--- src/rtl/nibble_parity_rx.sv ---
// Serial receiver for the 4-bit even-parity link: start, d0..d3 (LSB first), parity, stop.
// Reports the nibble with parity/framing error flags on a one-cycle valid pulse.
module nibble_parity_rx #(
  parameter int CLKS_PER_BIT = 4
) (
  input  logic       clk,
  input  logic       rst,
  input  logic       rx,
  output logic [3:0] data,
  output logic       valid,
  output logic       parity_err,
  output logic       frame_err,
  output logic       busy
);

  localparam int CNT_W = $clog2(CLKS_PER_BIT + 1);
  localparam logic [CNT_W-1:0] CNT_LAST = CNT_W'(CLKS_PER_BIT - 1);
  localparam logic [CNT_W-1:0] CNT_HALF = CNT_W'(CLKS_PER_BIT / 2 - 1);

  typedef enum logic [2:0] {IDLE, START, DATA, PARITY, STOP, BREAK} state_t;

  state_t           state;
  state_t           state_nxt;
  logic [CNT_W-1:0] cnt;
  logic [1:0]       bit_idx;
  logic [3:0]       shreg;
  logic             par;
  logic             sample;

  function automatic logic parity_check(input logic [3:0] nib, input logic p);
    return p ^ (^nib);
  endfunction

  // The cycle counter restarts at t0, so the first (start-bit) sample lands
  // half a bit in; every later sample is a full bit after the previous one.
  always_comb begin
    sample    = (state == START) ? (cnt == CNT_HALF) : (cnt == CNT_LAST);
    state_nxt = state;
    unique case (state)
      IDLE:    if (!rx) state_nxt = START;
      START:   if (sample) state_nxt = rx ? IDLE : DATA;
      DATA:    if (sample && bit_idx == 2'd3) state_nxt = PARITY;
      PARITY:  if (sample) state_nxt = STOP;
      STOP:    if (sample) state_nxt = rx ? IDLE : BREAK;
      BREAK:   if (rx) state_nxt = IDLE;
      default: state_nxt = IDLE;
    endcase
  end

  assign busy = (state != IDLE);

  always_ff @(posedge clk) begin
    if (rst) begin
      state      <= IDLE;
      cnt        <= '0;
      bit_idx    <= 2'd0;
      data       <= 4'h0;
      valid      <= 1'b0;
      parity_err <= 1'b0;
      frame_err  <= 1'b0;
    end else begin
      state <= state_nxt;
      valid <= 1'b0;
      if (state == IDLE || state == BREAK || sample) cnt <= '0;
      else cnt <= cnt + 1'b1;
      if (state == START) bit_idx <= 2'd0;
      else if (state == DATA && sample) bit_idx <= bit_idx + 2'd1;
      if (state == STOP && sample) begin
        valid      <= 1'b1;
        data       <= shreg;
        parity_err <= parity_check(shreg, par);
        frame_err  <= ~rx;
      end
    end
  end

  // Assembly registers carry no reset: they are fully rewritten by every frame
  // before they are published.
  always_ff @(posedge clk) begin
    if (state == DATA && sample) shreg[bit_idx] <= rx;
    if (state == PARITY && sample) par <= rx;
  end

endmodule

--- config.mk ---
export PLATFORM = ihp-sg13g2
export DESIGN_NAME = nibble_parity_rx
export DESIGN_NICKNAME = d
export VERILOG_FILES = /design/src/rtl/nibble_parity_rx.sv
export SDC_FILE = /design/constraint.sdc
export NUM_CORES = 1
export LEC_CHECK = 0
export BUFFER_PORTS_ARGS = -buffer_cell sg13g2_buf_2
export CORE_AREA = 20 20 83 86
export CTS_CLUSTER_SIZE = 4
export DETAILED_ROUTE_END_ITERATION = 12
export DIE_AREA = 0 0 103 106
export GPL_TIMING_DRIVEN = 0
export PLACE_DENSITY = 0.7
export SYNTH_ARGS = -nofsm -noshare
export SYNTH_HDL_FRONTEND = slang
export SYNTH_SLANG_ARGS = --single-unit
--- constraint.sdc ---
create_clock -name clk -period 1.2 [get_ports clk]
set_input_delay 0 -clock clk [delete_from_list [all_inputs] [get_ports clk]]
set_output_delay 0 -clock clk [all_outputs]
set_load 0.01 [all_outputs]
--- ihp-sg13g2_excerpts/config.mk ---
# Excerpt of ihp-sg13g2/config.mk
# The design's config.mk overrides what is set with ?=.
export DONT_USE_CELLS += \
sg13g2_lgcp_1 \
sg13g2_sighold \
sg13g2_slgcp_1 \
sg13g2_dfrbp_2
export IO_PLACER_V ?= Metal2
export IO_PLACER_H ?= Metal3
export MIN_ROUTING_LAYER    ?= Metal2
export MAX_ROUTING_LAYER    ?= Metal5
--- ihp-sg13g2_excerpts/tech.lef ---
# Excerpt of ihp-sg13g2/lef/sg13g2_tech.lef
LAYER Metal2
  TYPE ROUTING ;
  DIRECTION VERTICAL ;
  PITCH 0.48 ;
  WIDTH 0.20 ;
END Metal2
LAYER Metal3
  TYPE ROUTING ;
  DIRECTION HORIZONTAL ;
  PITCH 0.42 ;
  WIDTH 0.20 ;
END Metal3
LAYER Metal4
  TYPE ROUTING ;
  DIRECTION VERTICAL ;
  PITCH 0.48 ;
  WIDTH 0.20 ;
END Metal4
LAYER Metal5
  TYPE ROUTING ;
  DIRECTION HORIZONTAL ;
  PITCH 0.42 ;
  WIDTH 0.20 ;
END Metal5
# Excerpt of ihp-sg13g2/lef/sg13g2_stdcell.lef
SITE CoreSite
  CLASS CORE ;
  SIZE 0.48 BY 3.78 ;
END CoreSite
--- ihp-sg13g2_excerpts/setRC.tcl ---
# Excerpt of ihp-sg13g2/setRC.tcl
# Resistance in kohm and capacitance in pF, per um of wire. Final timing uses extracted values instead.
set_layer_rc -layer Metal2 -resistance 2.53519E-03 -capacitance 1.69121E-04
set_layer_rc -layer Metal3 -resistance 1.54329E-03 -capacitance 1.82832E-04
set_layer_rc -layer Metal4 -resistance 6.31424E-04 -capacitance 1.66454E-04
set_layer_rc -layer Metal5 -resistance 6.84051E-04 -capacitance 8.57431E-05
set_wire_rc -signal -resistance 2.07259E-03 -capacitance 1.73072E-04
set_wire_rc -clock -resistance 2.48603E-03 -capacitance 1.44812E-04
--- ihp-sg13g2_excerpts/cells.lib ---
/* Excerpt of the cell library that the flow read, with its values unchanged. It holds, for a
   selection of cell families, the type with the most instances after synthesis of run 1. It also
   covers part of the worst setup path after synthesis of run 1. Some of that path's arcs have their
   delay table, with only the index points near the path's slews and loads. Everything else is left
   out. */
/* ihp-sg13g2/lib/sg13g2_stdcell_typ_1p20V_25C.lib */
library (sg13g2_stdcell_typ_1p20V_25C) {
  delay_model : table_lookup;
  capacitive_load_unit (1,pf);
  leakage_power_unit : "1pW";
  time_unit : "1ns";
  voltage_unit : "1V";
  nom_temperature : 25;
  nom_voltage : 1.2;
  operating_conditions (sg13g2_stdcell_typ_1p20V_25C) {
    process : 1;
    temperature : 25;
    voltage : 1.2;
  }
  lu_table_template (TIMING_DELAY_7x7ds1) {
    variable_1 : input_net_transition;
    variable_2 : total_output_net_capacitance;
  }
  cell (sg13g2_and2_1) {
    area : 9.072;
    pin (X) {
      direction : "output";
      function : "(A*B)";
      timing () {
        related_pin : "B";
        timing_sense : positive_unate;
        timing_type : combinational;
        cell_rise (TIMING_DELAY_7x7ds1) {
          index_1 ("0.0966, 0.174, 0.3294");
          index_2 ("0.001, 0.0234");
          values ( \
            "0.101782, 0.171414", \
            "0.12286, 0.19369", \
            "0.153264, 0.226618" \
          );
        }
      }
    }
    pin (A) {
      direction : "input";
      capacitance : 0.00254256;
    }
    pin (B) {
      direction : "input";
      capacitance : 0.00253612;
    }
  }
  cell (sg13g2_buf_16) {
    area : 45.36;
    pin (X) {
      direction : "output";
      function : "A";
      timing () {
        related_pin : "A";
        timing_sense : positive_unate;
        timing_type : combinational;
        cell_rise (TIMING_DELAY_7x7ds1) {
          index_1 ("0.0186, 0.0966");
          index_2 ("0.001, 0.3744");
          values ( \
            "0.0559696, 0.129942", \
            "0.09361, 0.168776" \
          );
        }
      }
    }
    pin (A) {
      direction : "input";
      capacitance : 0.0170499;
    }
  }
  cell (sg13g2_buf_4) {
    area : 14.5152;
    pin (X) {
      direction : "output";
      function : "A";
      timing () {
        related_pin : "A";
        timing_sense : positive_unate;
        timing_type : combinational;
        cell_fall (TIMING_DELAY_7x7ds1) {
          index_1 ("0.0186, 0.0966");
          index_2 ("0.001, 0.0936");
          values ( \
            "0.0624446, 0.126646", \
            "0.0998451, 0.165055" \
          );
        }
      }
    }
    pin (A) {
      direction : "input";
      capacitance : 0.00370215;
    }
  }
  cell (sg13g2_dfrbpq_1) {
    area : 48.9888;
    cell_leakage_power : 510.516;
    pin (Q) {
      direction : "output";
      function : "IQ";
      timing () {
        related_pin : "CLK";
        timing_sense : non_unate;
        timing_type : rising_edge;
        cell_rise (TIMING_DELAY_7x7ds1) {
          index_1 ("0.0186, 0.0966");
          index_2 ("0.001, 0.0234");
          values ( \
            "0.156312, 0.221556", \
            "0.193883, 0.259702" \
          );
        }
      }
    }
    pin (CLK) {
      direction : "input";
      capacitance : 0.00276968;
    }
    pin (D) {
      direction : "input";
      capacitance : 0.00141962;
    }
    pin (RESET_B) {
      direction : "input";
      capacitance : 0.00508666;
    }
    ff (IQ,IQN) {
      clear : "RESET_B'";
      clocked_on : "CLK";
      next_state : "D";
    }
  }
  cell (sg13g2_nand2_1) {
    area : 7.2576;
    cell_leakage_power : 81.2456;
    pin (Y) {
      direction : "output";
      function : "!(A*B)";
    }
    pin (A) {
      direction : "input";
      capacitance : 0.00288593;
    }
    pin (B) {
      direction : "input";
      capacitance : 0.00297812;
    }
  }
  cell (sg13g2_nand3b_1) {
    area : 12.7008;
    pin (Y) {
      direction : "output";
      function : "!(!A_N*B*C)";
      timing () {
        related_pin : "B";
        timing_sense : negative_unate;
        timing_type : combinational;
        cell_fall (TIMING_DELAY_7x7ds1) {
          index_1 ("0.0186, 0.0966");
          index_2 ("0.001, 0.0234");
          values ( \
            "0.0562315, 0.19242", \
            "0.0810279, 0.225939" \
          );
        }
      }
    }
    pin (A_N) {
      direction : "input";
      capacitance : 0.00222256;
    }
    pin (B) {
      direction : "input";
      capacitance : 0.00297309;
    }
    pin (C) {
      direction : "input";
      capacitance : 0.00298984;
    }
  }
  cell (sg13g2_nor2_1) {
    area : 7.2576;
    cell_leakage_power : 82.9235;
    pin (Y) {
      direction : "output";
      function : "!(A+B)";
    }
    pin (A) {
      direction : "input";
      capacitance : 0.00304068;
    }
    pin (B) {
      direction : "input";
      capacitance : 0.00291906;
    }
  }
  cell (sg13g2_nor3_2) {
    area : 16.3296;
    pin (Y) {
      direction : "output";
      function : "!(A+B+C)";
      timing () {
        related_pin : "C";
        timing_sense : negative_unate;
        timing_type : combinational;
        cell_fall (TIMING_DELAY_7x7ds1) {
          index_1 ("0.0186, 0.0966");
          index_2 ("0.001, 0.0468, 0.078");
          values ( \
            "0.0219158, 0.0750388, 0.109612", \
            "0.0433905, 0.121461, 0.158881" \
          );
        }
      }
    }
    pin (A) {
      direction : "input";
      capacitance : 0.00575969;
    }
    pin (B) {
      direction : "input";
      capacitance : 0.0057518;
    }
    pin (C) {
      direction : "input";
      capacitance : 0.00557185;
    }
  }
  cell (sg13g2_nor4_2) {
    area : 21.7728;
    pin (Y) {
      direction : "output";
      function : "!(A+B+C+D)";
      timing () {
        related_pin : "D";
        timing_sense : negative_unate;
        timing_type : combinational;
        cell_rise (TIMING_DELAY_7x7ds1) {
          index_1 ("0.0186, 0.0966");
          index_2 ("0.001, 0.0468");
          values ( \
            "0.0622659, 0.339914", \
            "0.0865372, 0.365531" \
          );
        }
      }
    }
    pin (A) {
      direction : "input";
      capacitance : 0.00575888;
    }
    pin (B) {
      direction : "input";
      capacitance : 0.00571716;
    }
    pin (C) {
      direction : "input";
      capacitance : 0.00567206;
    }
    pin (D) {
      direction : "input";
      capacitance : 0.00553397;
    }
  }
}
Use of the excerpt's cells after synthesis of run 1
{"cell_type": "dfrbpq_1", "n": 20, "total_area_um2": 979.8}
{"cell_type": "nand2_1", "n": 14, "total_area_um2": 101.6}
{"cell_type": "nor2_1", "n": 13, "total_area_um2": 94.3}
{"cell_type": "and2_1", "n": 4, "total_area_um2": 36.3}
{"cell_type": "buf_4", "n": 2, "total_area_um2": 29.0}
{"cell_type": "nand3b_1", "n": 2, "total_area_um2": 25.4}
{"cell_type": "buf_16", "n": 1, "total_area_um2": 45.4}
{"cell_type": "nor4_2", "n": 1, "total_area_um2": 21.8}
{"cell_type": "nor3_2", "n": 1, "total_area_um2": 16.3}
{"cell_type": "types not in the excerpt (20)", "n": 64, "total_area_um2": 691.3}
{"cell_type": "all cells", "n": 122, "total_area_um2": 2041.2}

Cell delays on the worst setup path before layout of run 1
No wires, ideal clock.
{"block": "synth_launch", "path_type": "register to register", "launch_clock_arrival_ns": 0.0000}
{"cell_type": "dfrbpq_1", "pins": "CLK -> Q", "edges": "rise -> rise", "input_slew_ns": 0.0000, "fanout": 1, "output_load_pF": 0.0173, "arc_delay_ns": 0.1948, "t_out_ns": 0.1948}
{"cell_type": "buf_16", "pins": "A -> X", "edges": "rise -> rise", "input_slew_ns": 0.0798, "fanout": 10, "output_load_pF": 0.0349, "arc_delay_ns": 0.0923, "t_out_ns": 0.2872}
{"cell_type": "nand3b_1", "pins": "B -> Y", "edges": "rise -> fall", "input_slew_ns": 0.0254, "fanout": 1, "output_load_pF": 0.0036, "arc_delay_ns": 0.0740, "t_out_ns": 0.3611}
{"cell_type": "buf_4", "pins": "A -> X", "edges": "fall -> fall", "input_slew_ns": 0.0612, "fanout": 6, "output_load_pF": 0.0200, "arc_delay_ns": 0.0962, "t_out_ns": 0.4573}
{"cell_type": "nor4_2", "pins": "D -> Y", "edges": "fall -> rise", "input_slew_ns": 0.0315, "fanout": 7, "output_load_pF": 0.0209, "arc_delay_ns": 0.1869, "t_out_ns": 0.6442}
{"cell_type": "and2_1", "pins": "B -> X", "edges": "rise -> rise", "input_slew_ns": 0.2337, "fanout": 1, "output_load_pF": 0.0057, "arc_delay_ns": 0.1498, "t_out_ns": 0.7939}
{"cell_type": "nor3_2", "pins": "C -> Y", "edges": "rise -> fall", "input_slew_ns": 0.0421, "fanout": 1, "output_load_pF": 0.0014, "arc_delay_ns": 0.0290, "t_out_ns": 0.8229}
{"block": "synth_path_end", "arrival_time_ns": 0.8229, "required_ns": 1.0748, "slack_ns": 0.2519}

==> impl_summary.txt, run 1 <==
----------------------------------------------------
[Status]
  Run status ... finished clean

[Cells and area]
  Fin util ... a little over three fifths
  Count of placed standard cells in the final layout, fillers left out ... 162
  FF/Latch Area ... 982 µm²
  Number of nets in the layout ... approximately 170
  Growth of design area from synthesis to finish ... 16.8%
  Filler cell count ... slightly above 200
  Multi-input logic area ... a little over 900 µm²
  Proportion of layout cells with a drive suffix above 1 ... 17.3%
  Antenna diode instance count ... 0

[CTS]
  Master cell of the clock root buffer ... buf_2
  Num CTS Buffers ... 5
  CTS tree ... done
  Later-pin clock latency in the skew report ... roughly 0.2 ns
  Maximum clock path buffer count ... 2
  H-tree depth reported by CTS ... 2
  Number of sinks on the clock net ... 20
  Cts-stage hold buffer count ... 0
  Clock input transition at the sequential cells of the worst setup and hold paths ... 0.07 ns

[Place]
  GPL Wtd Cong ... 0.473
  # port buffers ... 9
  Detailed-placement wirelength estimate ... approximately 2.3 mm
  Total instance count after detailed placement ... 156

[Routing]
  Per-cell routed wire length ... 19.2 µm
  Number of remaining DRC errors ... 0
  Detail Route Metal4 WL ... ~86 µm
  Routed wl Metal3 ... 1.28 mm
  DR vias/cell ... around 5.6
  Number of antenna-violating nets in the routed design ... 0
  Highest routed metal layer ... Metal4
  Detailed Route WL ... between 3 and 4 mm
  Detailed Route Iter0 Violations ... 160
  DRT Metal2 WL ... around 1.8 mm
  Pre-Repair DR Iteration Count ... 4
  Total vias in the final route ... between 900 and 1,000

[STA]
  Actual slew at the worst max-slew pin ... between 0.2 and 0.25 ns
  Setup repair after global routing missed its margin ... false
  Maximum clock frequency ... roughly 890 MHz
  Final Setup Violations ... 0
  Final period utilization ... 93.9%
  Relative max-transition margin ... about nine tenths
  Clock skew ... roughly 0.015 ns
  Final slew viol count ... 0
  Fin. Hold Viols ... 0
  Number of max-fanout violations in the final report ... 0
  Clock period minus worst slack ... approximately 1.1 ns

[Floorplan]
  Number of core rows ... 16
  Tap cells ... 0
  Effective utilization at floorplan ... 54.1%
  Vert. Die Dim ... 106 µm
  DIE AREA ... 10,900 µm²
  I/O Pins ... 11
  Core region area ... ~3800 µm²
  Horizontal die dimension ... approximately 100 µm

[Logic synthesis]
  Post-Syn Area ... around 2000 µm²
  Cell with the most instances after synthesis ... dfrbpq_1
  Yosys top cell by area ... dfrbpq_1
  Mean Syn Cell Area ... ~17 µm²
  Yosys top cell area share ... about 48%
  FF+latch count, synth ... 20
  Leading post-synthesis cells by cell area ... dfrbpq_1 48%, nand2_1 5.0%, nor2_1 4.6%, mux2_1 4.4%, a21oi_1 3.6%
  Main synth FF type ... dfrbpq_1
  Number of instances in the synthesized netlist ... about 120
  Unique cell type count in the Yosys netlist ... 29
  Fraction of the yosys area taken by sequential cells ... a little under half
  YS warnings ... 1
  Leading cell types by count after synthesis ... 20 x dfrbpq_1, 14 x nand2_1, 13 x nor2_1

[Setup path]
  Worst setup EP type ... flip-flop
  Startpoint of the lowest-slack register-to-register path ... cnt[1]
  Number of cells traversed by the worst register-to-register path ... 6
  Req. time, crit path ... roughly 1.3 ns
  FF-to-FF End ... shreg[2]
  Arr. time, crit path ... between 1 and 1.5 ns
  Kind of start point of the critical path ... flip-flop
  Crit path max fanout ... 8
  CP Launch Point ... cnt[1]
  Worst setup path category ... reg -> reg
  Setup slack of the most critical reg-to-reg path ... approximately 0.073 ns

[Global route]
  Global-route wire length before repair ... between 5 and 6 mm
  Initial antenna violation count ... 0
  Via count of the first global-routing pass ... between 900 and 1,000
  Overall fraction of global-route tracks in use ... ~4.6%
  Aggregate global routing overflow ... 0
  Maximum number of pins on one net before global-route repair ... 9

[Power]
  Peak ir drop on the vdd network ... about 0.0053 V
  Final Power ... between 1 and 1.5 mW
  Leakage power figure ... between 90 and 100 nW
  Pwr Density ... approximately 510 nW/µm²

[Flow run]
  Number of max-cap violations ... 0

[Worst hold path]
  Min-Delay Endpoint ... shreg[0]
  Hold Path Cell Cnt ... 2
  Hold/Removal Path Class ... in -> reg
  Critical hold path startpoint ... rx

----------------------------------------------------
==> cell type report <==
cell class	instances	area share (%)
plain buffers	8	5.40
repair buffers	16	6.47
inverters	4	0.913
multi-input cells	89	38.1
flip-flops and latches	20	41.2
tie cells	20	6.09
clock buffers	5	1.90
==> placed cells by master (no fill, tap or decap), drive strengths merged, types with 4 or more instances in the layout <==
cell / Yosys / layout
nand2: 14 / 14
xnor2: 4 / 4
tiehi: 1 / 20
mux2: 5 / 5
nand3: 4 / 4
buf: 8 / 29
nand4: 4 / 4
nor4: 4 / 4
dfrbpq: 20 / 20
and2: 4 / 4
a21oi: 8 / 8
nor2: 14 / 14
o21ai: 8 / 8
inv: 4 / 4
nand2b: 4 / 4
==> power by group <==
group	switching [mW]	internal, mW	total, mW
clock	0.140	0.0829	0.223
sequential	0.00734	0.906	0.913
combinational	0.0482	0.0336	0.0818
total	0.195	1.02	1.22
==> state kept, by name, summed over array words and instances (netlist names) <==
signal / count
data: 4
shreg: 4
cnt: 3
state: 3
bit_idx: 2
frame_err: 1
par: 1
parity_err: 1
valid: 1
==> worst max-delay path by stage <==
stage	end	slack [ns]
4_1_cts	frame_err	0.02
5_1_grt	shreg[3]	0.0008
6_report	shreg[2]	0.07
3_3_place_gp	shreg[1]	0.11
3_5_place_dp	frame_err	-0.08
2_1_floorplan	frame_err	0.25
==> stage by stage <==
stage	cell area (µm²)	setup slack, ns	setup TNS, ns	hold slack, ns
floorplan	2180	0.252	0	0.147
global placement	2260	0.113	0	0.232
detailed placement	2300	-0.0797	-0.336	0.230
CTS	2380	0.0175	0	0.0104
global route	2380	0.000791	0	0.00807
finish	2380	0.0730	0	0.0103
==> cells by family (layout without fill, tap and decap cells) <==
group                  after synthesis  in the layout  share of synthesized area, %
AND/OR/NAND/NOR                     58             58                          25.6
other                                1             20                         0.356
XOR/XNOR                             7              7                          4.98
buffers and inverters               12             33                          7.38
multiplexers                         5              5                          4.44
flip-flops                          20             20                          48.0
AO/OA/AOI/OAI                       19             19                          9.24
==> metal layers <==
layer / GRT usage (%) / vias up
Metal5: 0 / -
Metal4: 0 / 0
Metal3: 6.32 / 26
Metal2: 13.1 / 387
Metal1: - / 493
==> critical path, cell delays in order, from the launching register on <==
cell	delay (ns)
dfrbpq_2	0.21
buf_16	0.07
buf_2	0.11
nand2_1	0.11
nor2_1	0.17
nand4_1	0.18
mux2_1	0.16
==> what timing repair did <==
action                     CTS  global route
setup endpoints to repair    6            10
pin swaps                    1             1
cloned                       0             0
setup buffers                1             0
hold endpoints to repair     0             0
resized for setup            1             4
Note: power is estimated with default switching activity, not from simulation.
==> inputs of run 2 (changes only) <==
--- a/config.mk
+++ b/config.mk
@@ -7,7 +7,6 @@
 export LEC_CHECK = 0
 export BUFFER_PORTS_ARGS = -buffer_cell sg13g2_buf_2
 export CORE_AREA = 20 20 83 86
-export CTS_CLUSTER_SIZE = 4
 export DETAILED_ROUTE_END_ITERATION = 12
 export DIE_AREA = 0 0 103 106
 export GPL_TIMING_DRIVEN = 0
==> constraint.sdc (replaced) <==
create_clock -name clk -period 1.4 [get_ports clk]
set_input_delay 0 -clock clk [delete_from_list [all_inputs] [get_ports clk]]
set_output_delay 0 -clock clk [all_outputs]
set_load 0.01 [all_outputs]
==> run 2 against run 1 <==
Net effect: power is 15% lower; core utilization is 0.29 points lower; wire length is 1.9% lower; first-iteration DRC count is 8.8% lower; register-to-register slack better by 0.08 ns; sequential cell count stayed put; die area stayed put; critical path depth is 2 higher; count of clock-buffer cells in the layout stayed put; cell count stayed put; highest routed layer unchanged.
==> impl_summary.txt, run 2 (same netlist as run 1, synthesis figures left out) <==
----------------------------------------------------
[STA]
  Final Setup Violations ... 0
  Clock skew ... ~0.014 ns
  Actual slew at the worst max-slew pin ... approximately 0.22 ns
  Setup repair after global routing missed its margin ... false
  Total Negative Setup Slacks ... 0 ns
  Clock period minus worst slack ... 1.25 ns
  Maximum clock frequency ... between 800 and 900 MHz
  Final period utilization ... about nine tenths
  Relative max-transition margin ... roughly nine tenths
  Final slew viol count ... 0
  Number of max-fanout violations in the final report ... 0
  Fin. Hold Viols ... 0

[Cells and area]
  Growth of design area from synthesis to finish ... 16.3%
  Number of nets in the layout ... approximately 170
  Commonest non-fill, non-tap cells in the layout ... 20 x dfrbpq_1, 20 x tiehi, 15 x buf_2
  Antenna diode instance count ... 0
  FF/Latch Area ... between 900 and 1000 µm²
  Largest registers ... data x4, shreg x4
  Filler cell count ... between 200 and 250
  Multi-input logic area ... 904 µm²
  Proportion of layout cells with a drive suffix above 1 ... around 14%

[Place]
  Detailed-placement wirelength estimate ... approximately 2.3 mm
  # port buffers ... 9
  GPL Wtd Cong ... around 0.47

[Global route]
  Global-route wire length before repair ... between 5 and 6 mm
  Initial antenna violation count ... 0
  Via count of the first global-routing pass ... approximately 900
  Global routing Metal2 resource utilization ... between 10% and 20%
  Aggregate global routing overflow ... 0
  Metal3 Use GR ... 6.16%
  Busiest layer in global routing ... Metal2
  Maximum number of pins on one net before global-route repair ... 9
  Metal4 global-route usage ... 0%
  Overall fraction of global-route tracks in use ... approximately 4.5%

[Power]
  Part of the total power dissipated in combinational logic ... 6.6%
  Net Sw Power ... about 0.17 mW
  Pwr Density ... roughly 440 nW/µm²
  Peak ir drop on the vdd network ... 0.00456 V
  Final Power ... between 1 and 1.5 mW
  Fraction of power consumed by the clock network ... 18.2%
  Internal power of the cells ... ~0.9 mW
  Reg power frac ... approximately three quarters
  Switching share of total power ... 15.9%
  Leakage power figure ... between 90 and 100 nW

[Routing]
  Total vias in the final route ... just over 900
  Per-cell routed wire length ... about 19 µm
  Detailed Route WL ... about 3.1 mm
  Number of remaining DRC errors ... 0
  Number of antenna-violating nets in the routed design ... 0
  DR vias/cell ... between 5 and 6
  Pre-Repair DR Iteration Count ... 4
  Detailed Route Iter0 Violations ... ~150

[Setup path]
  Req. time, crit path ... between 1 and 1.5 ns
  Crit path max fanout ... 8
  Worst setup EP type ... flip-flop
  Arr. time, crit path ... roughly 1.3 ns
  Kind of start point of the critical path ... flip-flop
  Worst setup path category ... reg -> reg

[Floorplan]
  I/O Pins ... 11
  Effective utilization at floorplan ... a little over half
  Vert. Die Dim ... roughly 110 µm
  Number of core rows ... 16
  Core region area ... roughly 3800 µm²
  Horizontal die dimension ... around 100 µm
  Tap cells ... 0
  DIE AREA ... around 11,000 µm²

[CTS]
  H-tree depth reported by CTS ... 2
  Clock input transition at the sequential cells of the worst setup and hold paths ... 0.07 ns
  Master cell of the clock root buffer ... buf_2
  Maximum clock path buffer count ... 2
  Later-pin clock latency in the skew report ... around 0.20 ns
  Num CTS Buffers ... 5
  Number of sinks on the clock net ... 20
  CTS tree ... done
  Cts-stage hold buffer count ... 0
  Number of gates resized after CTS ... 0

[Worst hold path]
  Hold/Removal Path Class ... in -> reg

[Flow run]
  Number of max-cap violations ... 0

[Status]
  Run status ... finished clean

----------------------------------------------------
==> run 2: cell types whose count changed in the layout (fill, tap and decap cells not counted) <==
cell / before / now
buf_1: 6 / 9
buf_2: 18 / 15
dfrbpq_1: 19 / 20
dfrbpq_2: 1 / 0
nor2b_1: 2 / 3
nor2b_2: 1 / 0
==> run 2: power by group through the flow <==
stage / sequential, mW / clock [mW] / combinational [mW]
floorplan: 0.794 / 0 / 0.0523
global placement: 0.795 / 0 / 0.0636
detailed placement: 0.795 / 0 / 0.0670
CTS: 0.782 / 0.198 / 0.0673
global route: 0.781 / 0.219 / 0.0785
finish: 0.782 / 0.189 / 0.0687
==> run 2: area by class of cell <==
cell class / instances / share of cell area (%)
repair buffers: 16 / 6.27
multi-input cells: 89 / 38.1
plain buffers: 8 / 5.43
clock buffers: 5 / 1.91
inverters: 4 / 0.917
flip-flops and latches: 20 / 41.3
tie cells: 20 / 6.12
==> run 2: per-layer routing <==
| layer | wire length [µm] | vias to the layer above |
|---|---|---|
| Metal1 | - | 494 |
| Metal2 | 1670 | 394 |
| Metal3 | 1240 | 37 |
| Metal4 | 154 | 0 |
| Metal5 | 0 | - |
==> run 2: what timing repair did <==
| item | CTS | global route |
|---|---|---|
| setup buffers | 0 | 1 |
| endpoints found under the hold margin | 0 | 0 |
| setup endpoints to repair | 0 | 1 |
==> run 2: critical path, cell delays in order, from the launching register on <==
cell	delay [ns]
dfrbpq_1	0.22
buf_16	0.09
buf_1	0.16
nand3b_1	0.12
buf_4	0.11
nor4_2	0.17
buf_8	0.12
nor2_1	0.04
nor3_2	0.08
==> run 2: per-stage QoR <==
step / cells / util, % / area, µm² / hold WS (ns) / setup WS, ns
floorplan: 141 / - / 2180 / 0.147 / 0.452
CTS: 161 / 62.3 / 2350 / 0.0104 / 0.0947
global placement: 150 / 59.9 / 2260 / 0.232 / 0.313
detailed placement: 156 / 61.1 / 2300 / 0.230 / 0.120
finish: 162 / 62.9 / 2370 / 0.0117 / 0.153
global route: 162 / 62.9 / 2370 / 0.00807 / 0.0679
==> run 2: path summary, 6_finish.rpt <==
path         startpoint   endpoint  slack (ns)  cells after the start
max              cnt[1]  frame_err        0.15                      8
min                  rx   shreg[0]        0.01                      2
max reg2reg      cnt[1]  frame_err        0.15                      8
min reg2reg     data[0]    data[0]        0.30                      2
==> inputs of run 3 (changes only) <==
--- a/config.mk
+++ b/config.mk
@@ -7,6 +7,7 @@
 export LEC_CHECK = 0
 export BUFFER_PORTS_ARGS = -buffer_cell sg13g2_buf_2
 export CORE_AREA = 20 20 83 86
+export CTS_BUF_LIST = sg13g2_buf_4
 export DETAILED_ROUTE_END_ITERATION = 12
 export DIE_AREA = 0 0 103 106
 export GPL_TIMING_DRIVEN = 0
==> run 3 against run 2 <==
Net effect: cell count unchanged; hold slack better by 0.020 ns; cell area up 0.54%; highest routed layer unchanged; via count down 2.4%; register-to-register slack worse by 0.03 ns; non-clock buffer count unchanged; sequential power up 0.6%; first-iteration DRC count down 20%; critical path type unchanged.
==> impl_summary.txt, run 3 (same netlist as run 1, synthesis figures left out) <==
----------------------------------------------------
[Place]
  # port buffers ... 9
  GPL Wtd Cong ... approximately 0.47
  Post-place setup slack ... between 0.1 and 0.15 ns
  Total instance count after detailed placement ... around 160
  Detailed-placement wirelength estimate ... ~2.3 mm

[STA]
  Actual slew at the worst max-slew pin ... 0.216 ns
  Final period utilization ... around 91%
  Final Setup Violations ... 0
  Final slew viol count ... 0
  Clock period minus worst slack ... between 1 and 1.5 ns
  Maximum clock frequency ... roughly 800 MHz
  Clock skew ... approximately 0.0065 ns
  Fin. Hold Viols ... 0
  Setup repair after global routing missed its margin ... false
  Total Negative Setup Slacks ... 0 ns
  Final worst slack ... ~0.12 ns
  Number of max-fanout violations in the final report ... 0
  Relative max-transition margin ... between 90% and 100%
  Min Hold Slack ... roughly 0.031 ns

[Power]
  Peak ir drop on the vdd network ... slightly below 0.005 V
  Pwr Density ... roughly 460 nW/µm²
  Leakage power figure ... around 97 nW

[Worst hold path]
  Hold/Removal Path Class ... in -> reg

[Cells and area]
  Growth of design area from synthesis to finish ... 16.9%
  Largest registers ... data x4, shreg x4
  Count of placed standard cells in the final layout, fillers left out ... around 160
  Filler cell count ... 201
  Number of nets in the layout ... 167
  FF/Latch Area ... between 900 and 1000 µm²
  Proportion of layout cells with a drive suffix above 1 ... 14.2%
  Antenna diode instance count ... 0
  Commonest non-fill, non-tap cells in the layout ... 20 x dfrbpq_1, 20 x tiehi, 14 x nand2_1
  Multi-input logic area ... ~900 µm²

[CTS]
  Buffer count from post-CTS setup fixing ... 0
  Num CTS Buffers ... 5
  Cts-stage hold buffer count ... 0
  Later-pin clock latency in the skew report ... around 0.19 ns
  Number of sinks on the clock net ... 20
  CTS tree ... done
  Clock input transition at the sequential cells of the worst setup and hold paths ... roughly 0.04 ns
  Maximum clock path buffer count ... 2
  H-tree depth reported by CTS ... 2
  Master cell of the clock root buffer ... buf_4
  Number of gates resized after CTS ... 0

[Floorplan]
  Tap cells ... 0
  I/O Pins ... 11
  Vert. Die Dim ... 106 µm
  DIE AREA ... 10,900 µm²
  Effective utilization at floorplan ... 54.1%
  Horizontal die dimension ... between 100 and 150 µm
  Number of core rows ... 16
  Core region area ... 3770 µm²

[Setup path]
  Critical-path cell with the highest stage delay ... dfrbpq_1
  Crit path max fanout ... 8
  Crit path max-delay family ... buffers and inverters
  Worst setup EP type ... flip-flop
  Biggest cell delay along the critical path ... 0.21 ns
  Buffers plus inverters on the worst setup path ... 4
  Cell chain of the critical path ... buf_16 > buf_1 > nand3b_1 > buf_4 > nor4_2 > buf_2 > nand2_1 > a21oi_1
  Arr. time, crit path ... roughly 1.3 ns
  Req. time, crit path ... approximately 1.5 ns
  Worst setup path category ... reg -> reg
  Kind of start point of the critical path ... flip-flop

[Status]
  Run status ... finished clean

[Global route]
  Aggregate global routing overflow ... 0
  Via count of the first global-routing pass ... between 900 and 1,000
  Maximum number of pins on one net before global-route repair ... 9
  Initial antenna violation count ... 0
  Global-route wire length before repair ... about 5.3 mm
  Overall fraction of global-route tracks in use ... under 10%

[Routing]
  Number of remaining DRC errors ... 0
  DR vias/cell ... approximately 5.6
  Per-cell routed wire length ... roughly 19 µm
  Routed wl Metal3 ... between 1 and 1.5 mm
  Pre-Repair DR Iteration Count ... 4
  Number of antenna-violating nets in the routed design ... 0
  Detail Route Metal4 WL ... 149 µm
  Detailed Route Iter0 Violations ... 117
  DRT Metal2 WL ... ~1.7 mm
  Total vias in the final route ... about 900
  Detailed Route WL ... about 3 mm

[Flow run]
  Number of max-cap violations ... 0

----------------------------------------------------
-- run 3: report_power, final --
part | internal [mW] | switching [mW] | total (mW)
sequential | 0.780 | 0.00637 | 0.787
clock | 0.131 | 0.121 | 0.252
combinational | 0.0279 | 0.0400 | 0.0679
total | 0.939 | 0.167 | 1.11
-- run 3: worst paths after layout --
check / from / end / slack [ns] / cells past startpoint
max reg2reg: cnt[1] / data[1] / 0.12 / 8
min: rx / shreg[0] / 0.03 / 2
max: cnt[1] / data[1] / 0.12 / 8
min reg2reg: data[2] / data[2] / 0.30 / 2
-- run 3: cell type report --
type	count	share of cell area, %
Sequential cell	20	41.1
Multi-Input combinational cell	89	37.9
Tie cell	20	6.08
Timing Repair Buffer	16	5.63
Buffer	8	5.40
Clock buffer	5	3.04
Inverter	4	0.913
-- run 3: stage by stage --
stage / power, mW / cell area [µm²] / utilization (%)
2_1_floorplan: 0.846 / 2180 / -
3_3_place_gp: 0.859 / 2260 / 59.9
3_5_place_dp: 0.862 / 2300 / 61.1
4_1_cts: 1.12 / 2380 / 63.0
5_1_grt: 1.15 / 2390 / 63.2
6_report: 1.11 / 2390 / 63.2
-- run 3: metal layers --
layer | GRT usage, % | share of wire, % | vias to the layer above
Metal5 | 0 | 0 | -
Metal4 | 0 | 4.9 | 0
Metal3 | 6.29 | 41 | 30
Metal2 | 12.9 | 54 | 376
Metal1 | - | - | 497
